## src/rtl/data_mem_arbiter_pkg.sv

```systemverilog
// Shared definitions for the data memory arbiter:
// index field bounds, owner encoding and the address check.
package data_mem_arbiter_pkg;

    localparam int MEM_IDX_HI = 9;
    localparam int MEM_IDX_LO = 2;
    localparam int IDX_W      = MEM_IDX_HI - MEM_IDX_LO + 1;

    typedef enum logic [1:0] {
        OWNER_NONE = 2'd0,
        OWNER_P0   = 2'd1,
        OWNER_P1   = 2'd2
    } owner_t;

    // Misaligned, beyond the implemented words, or above the index field.
    function automatic logic addr_err(
        input logic [31:0] a,
        input int unsigned words
    );
        logic [IDX_W-1:0] idx;
        idx = a[MEM_IDX_HI:MEM_IDX_LO];
        return (a[1:0] != 2'b00)
            || (32'(idx) >= words)
            || (a[31:MEM_IDX_HI+1] != '0);
    endfunction

endpackage

```

## src/rtl/data_mem_arbiter_rr_arbiter2.sv

```systemverilog
// Two-way round-robin arbiter; a locking owner that
// still requests always wins over the rotation.
module rr_arbiter2
    import data_mem_arbiter_pkg::*;
(
    input  logic [1:0] i_req,
    input  owner_t     i_owner,
    input  logic       i_last_grant,
    output logic [1:0] o_gnt
);

    logic w_own0;
    logic w_own1;
    logic w_free;

    assign w_own0 = (i_owner == OWNER_P0) && i_req[0];
    assign w_own1 = (i_owner == OWNER_P1) && i_req[1];
    assign w_free = !w_own0 && !w_own1;

    // Owner first, then the port that did not win last, else the lone requester.
    always_comb begin
        o_gnt = 2'b00;
        unique case (1'b1)
            w_own0:                    o_gnt = 2'b01;
            w_own1:                    o_gnt = 2'b10;
            w_free && (&i_req):        o_gnt = i_last_grant ? 2'b01 : 2'b10;
            w_free && (i_req == 2'b01): o_gnt = 2'b01;
            w_free && (i_req == 2'b10): o_gnt = 2'b10;
            default:                   o_gnt = 2'b00;
        endcase
    end

endmodule

```

## src/rtl/data_mem_arbiter.sv

```systemverilog
// Shares the single-port data memory between the load/store unit (port 0)
// and the debug/DMA loader (port 1), with short lock for RMW pairs.
module data_mem_arbiter
    import data_mem_arbiter_pkg::*;
#(
    parameter int MEM_WORDS = 128,
    parameter int LOCK_MAX  = 4
) (
    input  logic        clk,
    input  logic        rst_n,
    input  logic        m0_req,
    input  logic        m0_we,
    input  logic [31:0] m0_addr,
    input  logic [31:0] m0_wdata,
    input  logic        m0_lock,
    output logic        m0_gnt,
    output logic        m0_rvalid,
    output logic [31:0] m0_rdata,
    output logic        m0_err,
    input  logic        m1_req,
    input  logic        m1_we,
    input  logic [31:0] m1_addr,
    input  logic [31:0] m1_wdata,
    input  logic        m1_lock,
    output logic        m1_gnt,
    output logic        m1_rvalid,
    output logic [31:0] m1_rdata,
    output logic        m1_err,
    output logic [31:0] mem_idx,
    output logic [31:0] mem_write_data,
    output logic        mem_write_enable,
    input  logic [31:0] mem_read_data
);

    localparam int CNT_W = $clog2(LOCK_MAX + 1);
    localparam logic [CNT_W-1:0] LOCK_LAST = CNT_W'(LOCK_MAX - 1);

    owner_t           r_owner;
    logic             r_last_grant;
    logic [CNT_W-1:0] r_lock_cnt;
    logic [1:0]       r_rvalid;
    logic [1:0]       r_err;
    logic [31:0]      r_rdata0;
    logic [31:0]      r_rdata1;

    logic [1:0]       w_arb_gnt;
    logic [1:0]       w_gnt;
    logic             w_any;
    logic             w_sel;
    logic             w_we;
    logic             w_lock;
    logic [31:0]      w_addr;
    logic [31:0]      w_wdata;
    logic             w_err;
    logic [31:0]      w_rd;
    logic             w_owner_held;
    logic [CNT_W-1:0] w_cnt;

    rr_arbiter2 u_arb (
        .i_req       ({m1_req, m0_req}),
        .i_owner     (r_owner),
        .i_last_grant(r_last_grant),
        .o_gnt       (w_arb_gnt)
    );

    // Nothing is granted while reset is held, so no stray memory write.
    assign w_gnt   = rst_n ? w_arb_gnt : 2'b00;
    assign w_any   = |w_gnt;
    assign w_sel   = w_gnt[1];
    assign m0_gnt  = w_gnt[0];
    assign m1_gnt  = w_gnt[1];

    assign w_we    = w_sel ? m1_we    : m0_we;
    assign w_lock  = w_sel ? m1_lock  : m0_lock;
    assign w_addr  = w_sel ? m1_addr  : m0_addr;
    assign w_wdata = w_sel ? m1_wdata : m0_wdata;
    assign w_err   = addr_err(w_addr, MEM_WORDS);
    assign w_rd    = (w_we || w_err) ? 32'd0 : mem_read_data;

    assign mem_idx          = w_any ? w_addr  : 32'd0;
    assign mem_write_data   = w_any ? w_wdata : 32'd0;
    assign mem_write_enable = w_any && w_we && !w_err;

    // A lock count only carries over while its owner keeps requesting.
    assign w_owner_held = ((r_owner == OWNER_P0) && m0_req)
                       || ((r_owner == OWNER_P1) && m1_req);
    assign w_cnt        = w_owner_held ? r_lock_cnt : '0;

    // Ownership FSM: take or extend the lock on grant, release otherwise.
    always_ff @(posedge clk or negedge rst_n) begin
        if (!rst_n) begin
            r_owner      <= OWNER_NONE;
            r_last_grant <= 1'b1;
            r_lock_cnt   <= '0;
        end else if (w_any) begin
            r_last_grant <= w_sel;
            if (w_lock && (w_cnt < LOCK_LAST)) begin
                r_owner    <= w_sel ? OWNER_P1 : OWNER_P0;
                r_lock_cnt <= w_cnt + 1'b1;
            end else begin
                r_owner    <= OWNER_NONE;
                r_lock_cnt <= '0;
            end
        end else begin
            r_owner    <= OWNER_NONE;
            r_lock_cnt <= '0;
        end
    end

    // Registered per-port response, one cycle after each grant.
    always_ff @(posedge clk or negedge rst_n) begin
        if (!rst_n) begin
            r_rvalid <= 2'b00;
            r_err    <= 2'b00;
            r_rdata0 <= 32'd0;
            r_rdata1 <= 32'd0;
        end else begin
            r_rvalid <= w_gnt;
            if (w_gnt[0]) begin
                r_err[0] <= w_err;
                r_rdata0 <= w_rd;
            end
            if (w_gnt[1]) begin
                r_err[1] <= w_err;
                r_rdata1 <= w_rd;
            end
        end
    end

    assign m0_rvalid = r_rvalid[0];
    assign m1_rvalid = r_rvalid[1];
    assign m0_err    = r_err[0];
    assign m1_err    = r_err[1];
    assign m0_rdata  = r_rdata0;
    assign m1_rdata  = r_rdata1;

endmodule

```

## config.mk

```make
export PLATFORM = ihp-sg13g2
export DESIGN_NAME = data_mem_arbiter
export DESIGN_NICKNAME = d
export VERILOG_FILES = /design/src/rtl/data_mem_arbiter_pkg.sv /design/src/rtl/data_mem_arbiter_rr_arbiter2.sv /design/src/rtl/data_mem_arbiter.sv
export SDC_FILE = /design/constraint.sdc
export NUM_CORES = 1
export LEC_CHECK = 0
export ABC_AREA = 1
export BUFFER_PORTS_ARGS = -buffer_cell sg13g2_buf_2
export CORE_ASPECT_RATIO = 1.2
export CORE_MARGIN = 22
export CORE_UTILIZATION = 50
export CTS_BUF_LIST = sg13g2_buf_4 sg13g2_buf_8
export CTS_CLUSTER_DIAMETER = 60
export DETAILED_ROUTE_END_ITERATION = 16
export HOLD_SLACK_MARGIN = 0.05
export PLACE_DENSITY = 0.91
export SYNTH_ARGS = -nofsm -noshare
export SYNTH_HDL_FRONTEND = slang
export SYNTH_HIERARCHICAL = 1
export SYNTH_SLANG_ARGS = --single-unit
export TNS_END_PERCENT = 10
```

## constraint.sdc

```tcl
create_clock -name clk -period 3.5 [get_ports clk]
set_input_delay 0.175 -clock clk [delete_from_list [all_inputs] [get_ports clk]]
set_output_delay 0.175 -clock clk [all_outputs]
set_load 0.01 [all_outputs]
```

==> impl_metrics.py, run 1 <==
metrics = {
    "floorplan": {
        "nWellTaps": 0,
        "initial_core_util": 0.512,
        "fp.dieH_um": 183,
        "core-area_um2": 15700,
        "io_pins": 303,
        "die-area_um2": 29200,
        "row_count": 36,
        "die_x_um": 160,
    },
    "layout": {
        "drive_above_1_share": 0.331,
        "mostFrequentLayoutCells": "304 x buf_2, 182 x nand2_1, 95 x a21oi_1, 81 x buf_1, 73 x dfrbpq_1",
        "layout_commonest_cell": "buf_2",
        "nFillCells": 700,
        "multiInputGateArea_um2": 3590,
        "n_antenna_cell": 0,
        "fin_nets": 1153,
        "syn2layout_area_growth_pct": 46.9,
        "seq_area_um2": 3580,
    },
    "yosys": {
        "synthCells": 601,
        "synth.net_count": 769,
        "synth-seq-cells": 73,
        "ys_seq_area_frac": 0.445,
        "synth.area.top_cells": "dfrbpq_1 45%, nand2_1 16%, a21oi_1 11%",
        "synth_top_area_cell": "dfrbpq_1",
        "synth_area_per_cell_um2": 13.4,
        "synth_top_area_share": 0.445,
        "yosysWarnings": 4,
        "syn_area_um2": 8030,
        "synthDistinctLibCells": 21,
    },
    "routing": {
        "ant_nets": 0,
        "viasPerCell": 6.00,
        "totalWireLength_mm": 31.0,
        "drt_first_pass_iters": 6,
        "drcViolationCount": 0,
        "detail_route.iter0.violations": 486,
        "vias": 5937,
        "wl_per_cell_um": 31.3,
    },
    "cts": {
        "cts_buffers": 17,
        "htreeDepth": 4,
        "post-cts-setup-buffers": 0,
        "cts-root-buf": "buf_4",
        "cts.sinks": 73,
        "insertion_delay_ps": 330,
        "cts.path.max_buffers": 2,
        "cts_tree": "built",
        "clk_pin_slew_worst_paths_ps": 30,
    },
    "critical_path": {
        "crit_chain": "dlygate4sd3_1 -> buf_2 -> buf_1 -> buf_1 -> nand2_1 -> inv_1 -> buf_1 -> buf_1 -> buf_1 -> buf_1 -> a21oi_1 -> a21oi_1 -> buf_2",
        "end_kind": "output port",
        "crit_family": "buffers and inverters",
        "crit_slowest_cell": "dlygate4sd3_1",
        "slowest_delay_ps": 350,
        "critPathKind": "in2out",
        "reg2reg_from": "r_owner[0]",
        "rr_worst_depth": 18,
        "r2r_end": "m0_rdata[2]",
        "start_kind": "input pin",
        "path_max_fanout": 8,
        "cp.required_ps": 3320,
        "cpMostUsedCell": "buf_1",
        "r2r_slack_ps": 790,
        "arrival_ps": 2570,
        "path_buf_inv": 10,
        "crit_start": "rst_n",
    },
    "sta": {
        "grt_setup_unrepaired": "false",
        "fin_ws_ps": 752,
        "drv_fanout": 1,
        "slew_headroom": 0.796,
        "fmax_mhz": 364,
        "setup_viol": 0,
        "setup-tns-final_ps": 0,
        "tightest_slew_ps": 512,
        "fin_crit_sh": 0.785,
        "final-hold-violation-count": 0,
        "skew_ps": 5.49,
        "period_needed_ps": 2750,
        "maxSlewViolCount": 0,
    },
    "global_routing": {
        "grt_usage": 0.137,
        "grt-ovfl-total": 0,
        "grt_pass1_vias": 5529,
        "grt_pass1_wl_mm": 43.8,
        "antenna_found_initial": 0,
        "grt_max_degree": 17,
    },
    "power": {
        "ir_worst_vdd_v": 0.00346,
        "p_per_area_nw_per_um2": 177,
        "leakage_nw": 337,
    },
    "outcome": {
        "status": "finished with violations",
        "violations": "fanout limit",
    },
    "placement": {
        "dp_hpwl_mm": 22.7,
        "io_buffer_count": 302,
        "gp_congestion": 0.661,
        "place_ws_ps": 851,
    },
    "job": {
        "maxCapViolCount": 0,
    },
    "hold_path": {
        "hold_path.class": "in2reg",
        "hp-start": "m0_lock",
        "holdPathStages": 5,
        "hold_end": "r_owner[0]",
    },
}
[how the worst max path moves through the flow]
stage	end	slack, ps	depth (start not counted)
floorplan	m0_rdata[10]	1980	15
global placement	m0_rdata[24]	980	18
detailed placement	m0_rdata[26]	850	18
CTS	m0_rdata[26]	880	18
global route	mem_write_data[16]	490	13
finish	mem_write_data[16]	750	13
[cell usage after synthesis]
cell type,n
nand2_1,182
a21oi_1,95
dfrbpq_1,73
nand4_1,64
inv_1,51
buf_1,37
nor2_1,27
nand3_1,17
nand2b_1,14
buf_4,7
buf_8,7
nand3b_1,6
o21ai_1,6
buf_2,3
inv_4,2
nand2_2,2
nor2_2,2
nor2b_1,2
nor3_1,2
nor2b_2,1
nor4_1,1
[cell families after synthesis]
group,Yosys count,share of synthesized area
and+or+nand+nor,320,0.333
buffers and inverters,107,0.107
AOI/OAI and AO/OA,101,0.114
DFF,73,0.445
[final cells by class]
class	instances	share of cell area
inverters	53	0.0254
repair buffers	419	0.331
clock inverters	7	0.00323
clock buffers	17	0.0332
flip-flops and latches	73	0.303
multi-input cells	421	0.304
[power by group]
part | internal, mW | total [mW] | switching [mW]
logic | 0.162 | 0.372 | 0.209
clock network | 0.350 | 0.586 | 0.236
registers | 1.13 | 1.13 | 0.00193
total | 1.64 | 2.09 | 0.447
[timing repair]
action	in CTS	in global routing
setup endpoints to repair	0	0
resized for setup	0	0
hold endpoints to repair	63	1
hold buffers	33	1
[registers in the layout (all words and copies together), names as in the netlist]
register,cells
m0_rdata,32
m1_rdata,32
r_err,2
r_last_grant,1
r_lock_cnt,2
r_owner,2
r_rvalid,2
[stage by stage]
step	util	cell area (um^2)	power (mW)	cells	hold slack, ps
2_1_floorplan	-	8030	1.31	601	261
3_3_place_gp	0.690	10800	1.48	932	276
3_5_place_dp	0.690	10800	1.48	932	283
4_1_cts	0.752	11800	2.08	989	51.8
5_1_grt	0.753	11800	2.16	990	119
6_report	0.753	11800	2.09	990	117
[metal layers]
metal | up-vias | wire length (um) | track usage
Metal1 | 2818 | - | -
Metal2 | 2760 | 16200 | 0.372
Metal3 | 355 | 12700 | 0.195
Metal4 | 4 | 2050 | 0.00517
Metal5 | - | 49 | 0
[worst reg2reg max path: stages (launching register included)]
cell and delay [ps]:
dfrbpq_1 220, nor2_2 60, nor2b_2 50, a21oi_1 180, nand2_1 180, buf_1 190
buf_1 180, buf_1 200, nand2b_1 90, nand2_1 60, nand2_1 50, nor2_1 60
nand3_1 110, nor2_2 160, buf_1 180, buf_1 190, buf_1 180, nand4_1 140
nand2_1 90
(Power assumes the default switching activity.)
==> run 2: changes to the inputs <==
Settings changed: CORE_UTILIZATION 50 to 42, PLACE_DENSITY 0.91 to 0.82.
Clock period 3.5 ns to 2.4 ns, I/O delays scaled along.
==> impl_metrics.py, run 2 (same netlist as run 1, synthesis figures left out) <==
metrics = {
    "cts": {
        "cts-root-buf": "buf_8",
        "post-cts-setup-buffers": 0,
        "cts.path.max_buffers": 2,
        "cts.sinks": 73,
        "cts_tree": "built",
        "htreeDepth": 4,
        "cts_buffers": 17,
        "clk_pin_slew_worst_paths_ps": 30,
        "insertion_delay_ps": 230,
    },
    "critical_path": {
        "arrival_ps": 2220,
        "path_buf_inv": 5,
        "path_max_fanout": 8,
        "critPathKind": "reg2reg",
        "cp.required_ps": 2510,
        "crit_chain": "inv_4 -> nor2_2 -> nor2b_2 -> a21oi_1 -> buf_2 -> buf_1 -> nand3b_1 -> nand2_1 -> nand2_1 -> nor2_1 -> nand3_1 -> nor2_2 -> buf_1 -> buf_1 -> nand4_1 -> nand2_1",
        "slowest_delay_ps": 220,
        "r2r_slack_ps": 290,
        "crit_family": "simple AND/OR/NAND/NOR gates",
        "end_kind": "register",
        "start_kind": "register",
        "crit_slowest_cell": "dfrbpq_1",
    },
    "global_routing": {
        "antenna_found_initial": 0,
        "grt_pass1_wl_mm": 38.7,
        "grt-ovfl-total": 0,
        "grt_usage": 0.106,
        "grt_max_degree": 17,
        "grt_pass1_vias": 5321,
    },
    "layout": {
        "nFillCells": 1074,
        "mostFrequentLayoutCells": "303 x buf_2, 181 x nand2_1, 95 x a21oi_1, 93 x buf_1, 73 x dfrbpq_1",
        "fin_nets": 1131,
        "syn2layout_area_growth_pct": 41.4,
        "seq_area_um2": 3580,
        "drive_above_1_share": 0.339,
        "n_antenna_cell": 0,
        "multiInputGateArea_um2": 3590,
        "layout_commonest_cell": "buf_2",
    },
    "routing": {
        "viasPerCell": 5.56,
        "totalWireLength_mm": 26.6,
        "drcViolationCount": 0,
        "detail_route.iter0.violations": 283,
        "wl_per_cell_um": 27.5,
        "drt_first_pass_iters": 5,
        "vias": 5382,
        "ant_nets": 0,
    },
    "sta": {
        "setup-tns-final_ps": 0,
        "final-hold-violation-count": 0,
        "fin_crit_sh": 0.880,
        "fmax_mhz": 474,
        "setup_viol": 0,
        "slew_headroom": 0.890,
        "period_needed_ps": 2110,
        "maxSlewViolCount": 0,
        "drv_fanout": 1,
        "grt_setup_unrepaired": "false",
        "skew_ps": 3.43,
        "tightest_slew_ps": 276,
        "hold_ws_ps": 66.7,
    },
    "floorplan": {
        "die-area_um2": 33300,
        "core-area_um2": 18500,
        "nWellTaps": 0,
        "row_count": 39,
        "fp.dieH_um": 195,
        "io_pins": 303,
        "initial_core_util": 0.433,
        "die_x_um": 170,
    },
    "outcome": {
        "status": "finished with violations",
        "violations": "fanout limit",
    },
    "placement": {
        "gp_congestion": 0.658,
        "io_buffer_count": 302,
        "dp_hpwl_mm": 23.0,
    },
    "power": {
        "leakage_nw": 508,
        "p_total_mw": 3.01,
        "p_per_area_nw_per_um2": 265,
        "ir_worst_vdd_v": 0.0112,
    },
    "hold_path": {
        "hold_path.class": "in2reg",
    },
    "job": {
        "maxCapViolCount": 0,
    },
}
[run 2: cell count changes in the layout (fill, tap and decap cells not counted), sizes merged]
cell         previous run  this run
buf                   402       413
dlygate4sd3            34         1
[run 2: repair_timing]
action	4_1_cts	5_1_grt
hold endpoints to repair	0	1
endpoints found under the setup margin	0	13
hold buffers	0	1
resized for setup	0	2
[run 2: stage by stage]
| step | instances | setup WS [ps] | utilization | instance area (um^2) |
|---|---|---|---|---|
| after global routing | 968 | 50.6 | 0.612 | 11300 |
| final | 968 | 289 | 0.612 | 11300 |
| after detailed placement | 943 | 225 | 0.587 | 10900 |
| after floorplan | 601 | 876 | - | 8030 |
| after global placement | 943 | 333 | 0.587 | 10900 |
| after CTS | 967 | 200 | 0.611 | 11300 |
[run 2: layout make-up]
cell class                 count  share of cell area
multi-input combinational    421               0.317
sequential                    73               0.315
timing repair buffer         397               0.303
clock buffer                  17              0.0353
inverter                      53              0.0264
clock inverter                 7             0.00336
[run 2: final timing paths]
path | from | end | cells past startpoint
setup / recovery | r_owner[1] | m0_rdata[29] | 16
hold / removal | m1_lock | r_owner[1] | 3
setup reg to reg | r_owner[1] | m0_rdata[29] | 16
hold reg to reg | m1_rdata[29] | m1_rdata[29] | 2
max in group asynchronous | rst_n | m1_rdata[1] | 6
min in group asynchronous | rst_n | m1_rdata[31] | 1
[run 2: worst register-to-register path, stage by stage, from the launching register on]
cell,delay (ps)
dfrbpq_1,220
inv_4,40
nor2_2,50
nor2b_2,40
a21oi_1,110
buf_2,150
buf_1,160
nand3b_1,120
nand2_1,60
nand2_1,60
nor2_1,60
nand3_1,150
nor2_2,170
buf_1,210
buf_1,190
nand4_1,130
nand2_1,60
[run 2: where the power goes]
part / total, mW / switching, mW / internal, mW
Sequential: 1.66 / 0.00307 / 1.65
Combinational: 0.502 / 0.290 / 0.212
Clock: 0.854 / 0.330 / 0.523
Total: 3.01 / 0.624 / 2.39
[run 2: routing by layer]
metal,part of all wire,wire length (um),vias to the layer above,track usage
Metal5,0,0,-,0
Metal4,0.030,787,0,0
Metal3,0.45,12000,130,0.170
Metal2,0.52,13800,2477,0.262
Metal1,-,-,2775,-
==> run 3: changes to the inputs <==
Settings changed: CORE_UTILIZATION 42 to 50, PLACE_DENSITY 0.82 to 0.91.
Clock period 2.4 ns to 2.6 ns, I/O delays scaled along.
==> impl_metrics.py, run 3 (same netlist as run 1, synthesis figures left out) <==
metrics = {
    "sta": {
        "hold_ws_ps": 86.0,
        "skew_ps": 4.54,
        "period_needed_ps": 2300,
        "fmax_mhz": 434,
        "drv_fanout": 1,
        "tightest_slew_ps": 586,
        "grt_setup_unrepaired": "false",
        "slew_headroom": 0.766,
        "maxSlewViolCount": 0,
        "setup-tns-final_ps": 0,
        "fin_crit_sh": 0.885,
        "setup_viol": 0,
        "final-hold-violation-count": 0,
    },
    "routing": {
        "totalWireLength_mm": 30.3,
        "ant_nets": 0,
        "wl_per_cell_um": 30.3,
        "vias": 5892,
        "detail_route.iter0.violations": 543,
        "drcViolationCount": 0,
        "viasPerCell": 5.89,
        "drt_first_pass_iters": 5,
    },
    "floorplan": {
        "row_count": 36,
        "initial_core_util": 0.512,
        "nWellTaps": 0,
        "die_x_um": 160,
        "core-area_um2": 15700,
        "io_pins": 303,
        "die-area_um2": 29200,
        "fp.dieH_um": 183,
    },
    "power": {
        "p_sw_frac": 0.216,
        "p_per_area_nw_per_um2": 238,
        "power_frac_comb": 0.181,
        "p_total_mw": 2.84,
        "internal_power_mw": 2.22,
        "p_clk_frac": 0.281,
        "p_sw_uw": 613,
        "ir_worst_vdd_v": 0.00559,
        "leakage_nw": 331,
        "seqPwrFrac": 0.538,
    },
    "cts": {
        "cts-root-buf": "buf_4",
        "htreeDepth": 4,
        "cts.sinks": 73,
        "cts.path.max_buffers": 2,
        "cts_buffers": 17,
        "cts_tree": "built",
        "cts_resized": 0,
        "clk_pin_slew_worst_paths_ps": 30,
        "insertion_delay_ps": 330,
    },
    "critical_path": {
        "crit_chain": "inv_4 -> nor2_2 -> nor2b_2 -> a21oi_1 -> buf_1 -> buf_1 -> buf_1 -> nand3b_1 -> nand2_1 -> nand2_1 -> nor2b_1 -> nand3_1 -> nor2_2 -> buf_1 -> buf_1 -> nand4_1 -> nand2_1",
        "critPathKind": "reg2reg",
        "slowest_delay_ps": 220,
        "arrival_ps": 2500,
        "r2r_end": "m0_rdata[11]",
        "end_kind": "register",
        "cpMostUsedCell": "buf_1",
        "rr_worst_depth": 17,
        "r2r_slack_ps": 300,
        "crit_slowest_cell": "dfrbpq_1",
        "path_max_fanout": 8,
        "reg2reg_from": "r_owner[1]",
        "start_kind": "register",
        "cp.required_ps": 2790,
    },
    "hold_path": {
        "holdPathStages": 5,
        "hold_end": "r_owner[0]",
        "hold_path.class": "in2reg",
        "hp-start": "m0_lock",
    },
    "global_routing": {
        "grt_pass1_wl_mm": 44.3,
        "grt_pass1_vias": 5625,
        "grt_usage": 0.139,
        "grt-ovfl-total": 0,
        "grt_max_degree": 17,
        "antenna_found_initial": 0,
    },
    "layout": {
        "n_antenna_cell": 0,
        "mostFrequentLayoutCells": "305 x buf_2, 182 x nand2_1, 95 x a21oi_1, 87 x buf_1, 73 x dfrbpq_1",
        "nFillCells": 688,
        "fin_nets": 1164,
        "syn2layout_area_growth_pct": 48.7,
        "layout_commonest_cell": "buf_2",
        "drive_above_1_share": 0.333,
    },
    "outcome": {
        "status": "finished with violations",
        "violations": "fanout limit",
    },
    "placement": {
        "dp_hpwl_mm": 22.5,
        "gp_congestion": 0.655,
        "io_buffer_count": 302,
    },
    "job": {
        "maxCapViolCount": 0,
    },
}
## run 3: cell type report
class                           count  area (um^2)  share of cell area
Timing Repair Buffer              430         4040               0.338
Inverter                           53          299              0.0251
Clock buffer                       17          392              0.0328
Sequential cell                    73         3580               0.300
Multi-Input combinational cell    421         3590               0.301
Clock inverter                      7         38.1             0.00319
## run 3: layer usage
layer   track usage  vias to the layer above  wire length (um)
Metal4       0.0166                        8              2450
Metal5            0                        -                59
Metal2        0.358                     2706             15200
Metal1            -                     2841                 -
Metal3        0.202                      337             12600
## run 3: worst max-delay path: cells and delay by family (launching register included)
kind	cells	cell delay, ps
AO/OA/AOI/OAI	1	80
flip-flops	1	220
buffers and inverters	6	920
AND/OR/NAND/NOR	10	940
## run 3: what timing repair did
| action | in CTS | in global routing |
|---|---|---|
| hold endpoints to repair | 67 | 0 |
| setup buffers | 0 | 0 |
| hold buffers | 34 | 0 |
## run 3: worst max-delay path by stage
stage	start	endpoint	slack (ps)	depth (start not counted)
final	r_owner[1]	m0_rdata[11]	300	17
after detailed placement	r_owner[1]	m0_rdata[21]	450	17
after floorplan	r_owner[1]	m0_rdata[13]	1080	15
after global placement	r_owner[1]	m1_rdata[22]	510	17
after global routing	r_owner[1]	m0_rdata[11]	80	17
after CTS	r_owner[1]	mem_write_data[18]	340	15
## run 3: metrics by stage
step                      setup WS (ps)  cells  area [um^2]  utilization
after floorplan                    1080    601         8030            -
after global placement              508    943        10900        0.698
after detailed placement            447    943        10900        0.698
after CTS                           344   1001        11900        0.761
after global routing               79.5   1001        11900        0.761
final                               298   1001        11900        0.761
## run 3: power groups by stage
stage | Sequential, mW | Combinational (mW) | Clock [mW]
final | 1.53 | 0.514 | 0.798
after global routing | 1.52 | 0.557 | 0.851
after CTS | 1.53 | 0.504 | 0.784
after detailed placement | 1.54 | 0.469 | 0
after global placement | 1.54 | 0.462 | 0
after floorplan | 1.54 | 0.214 | 0
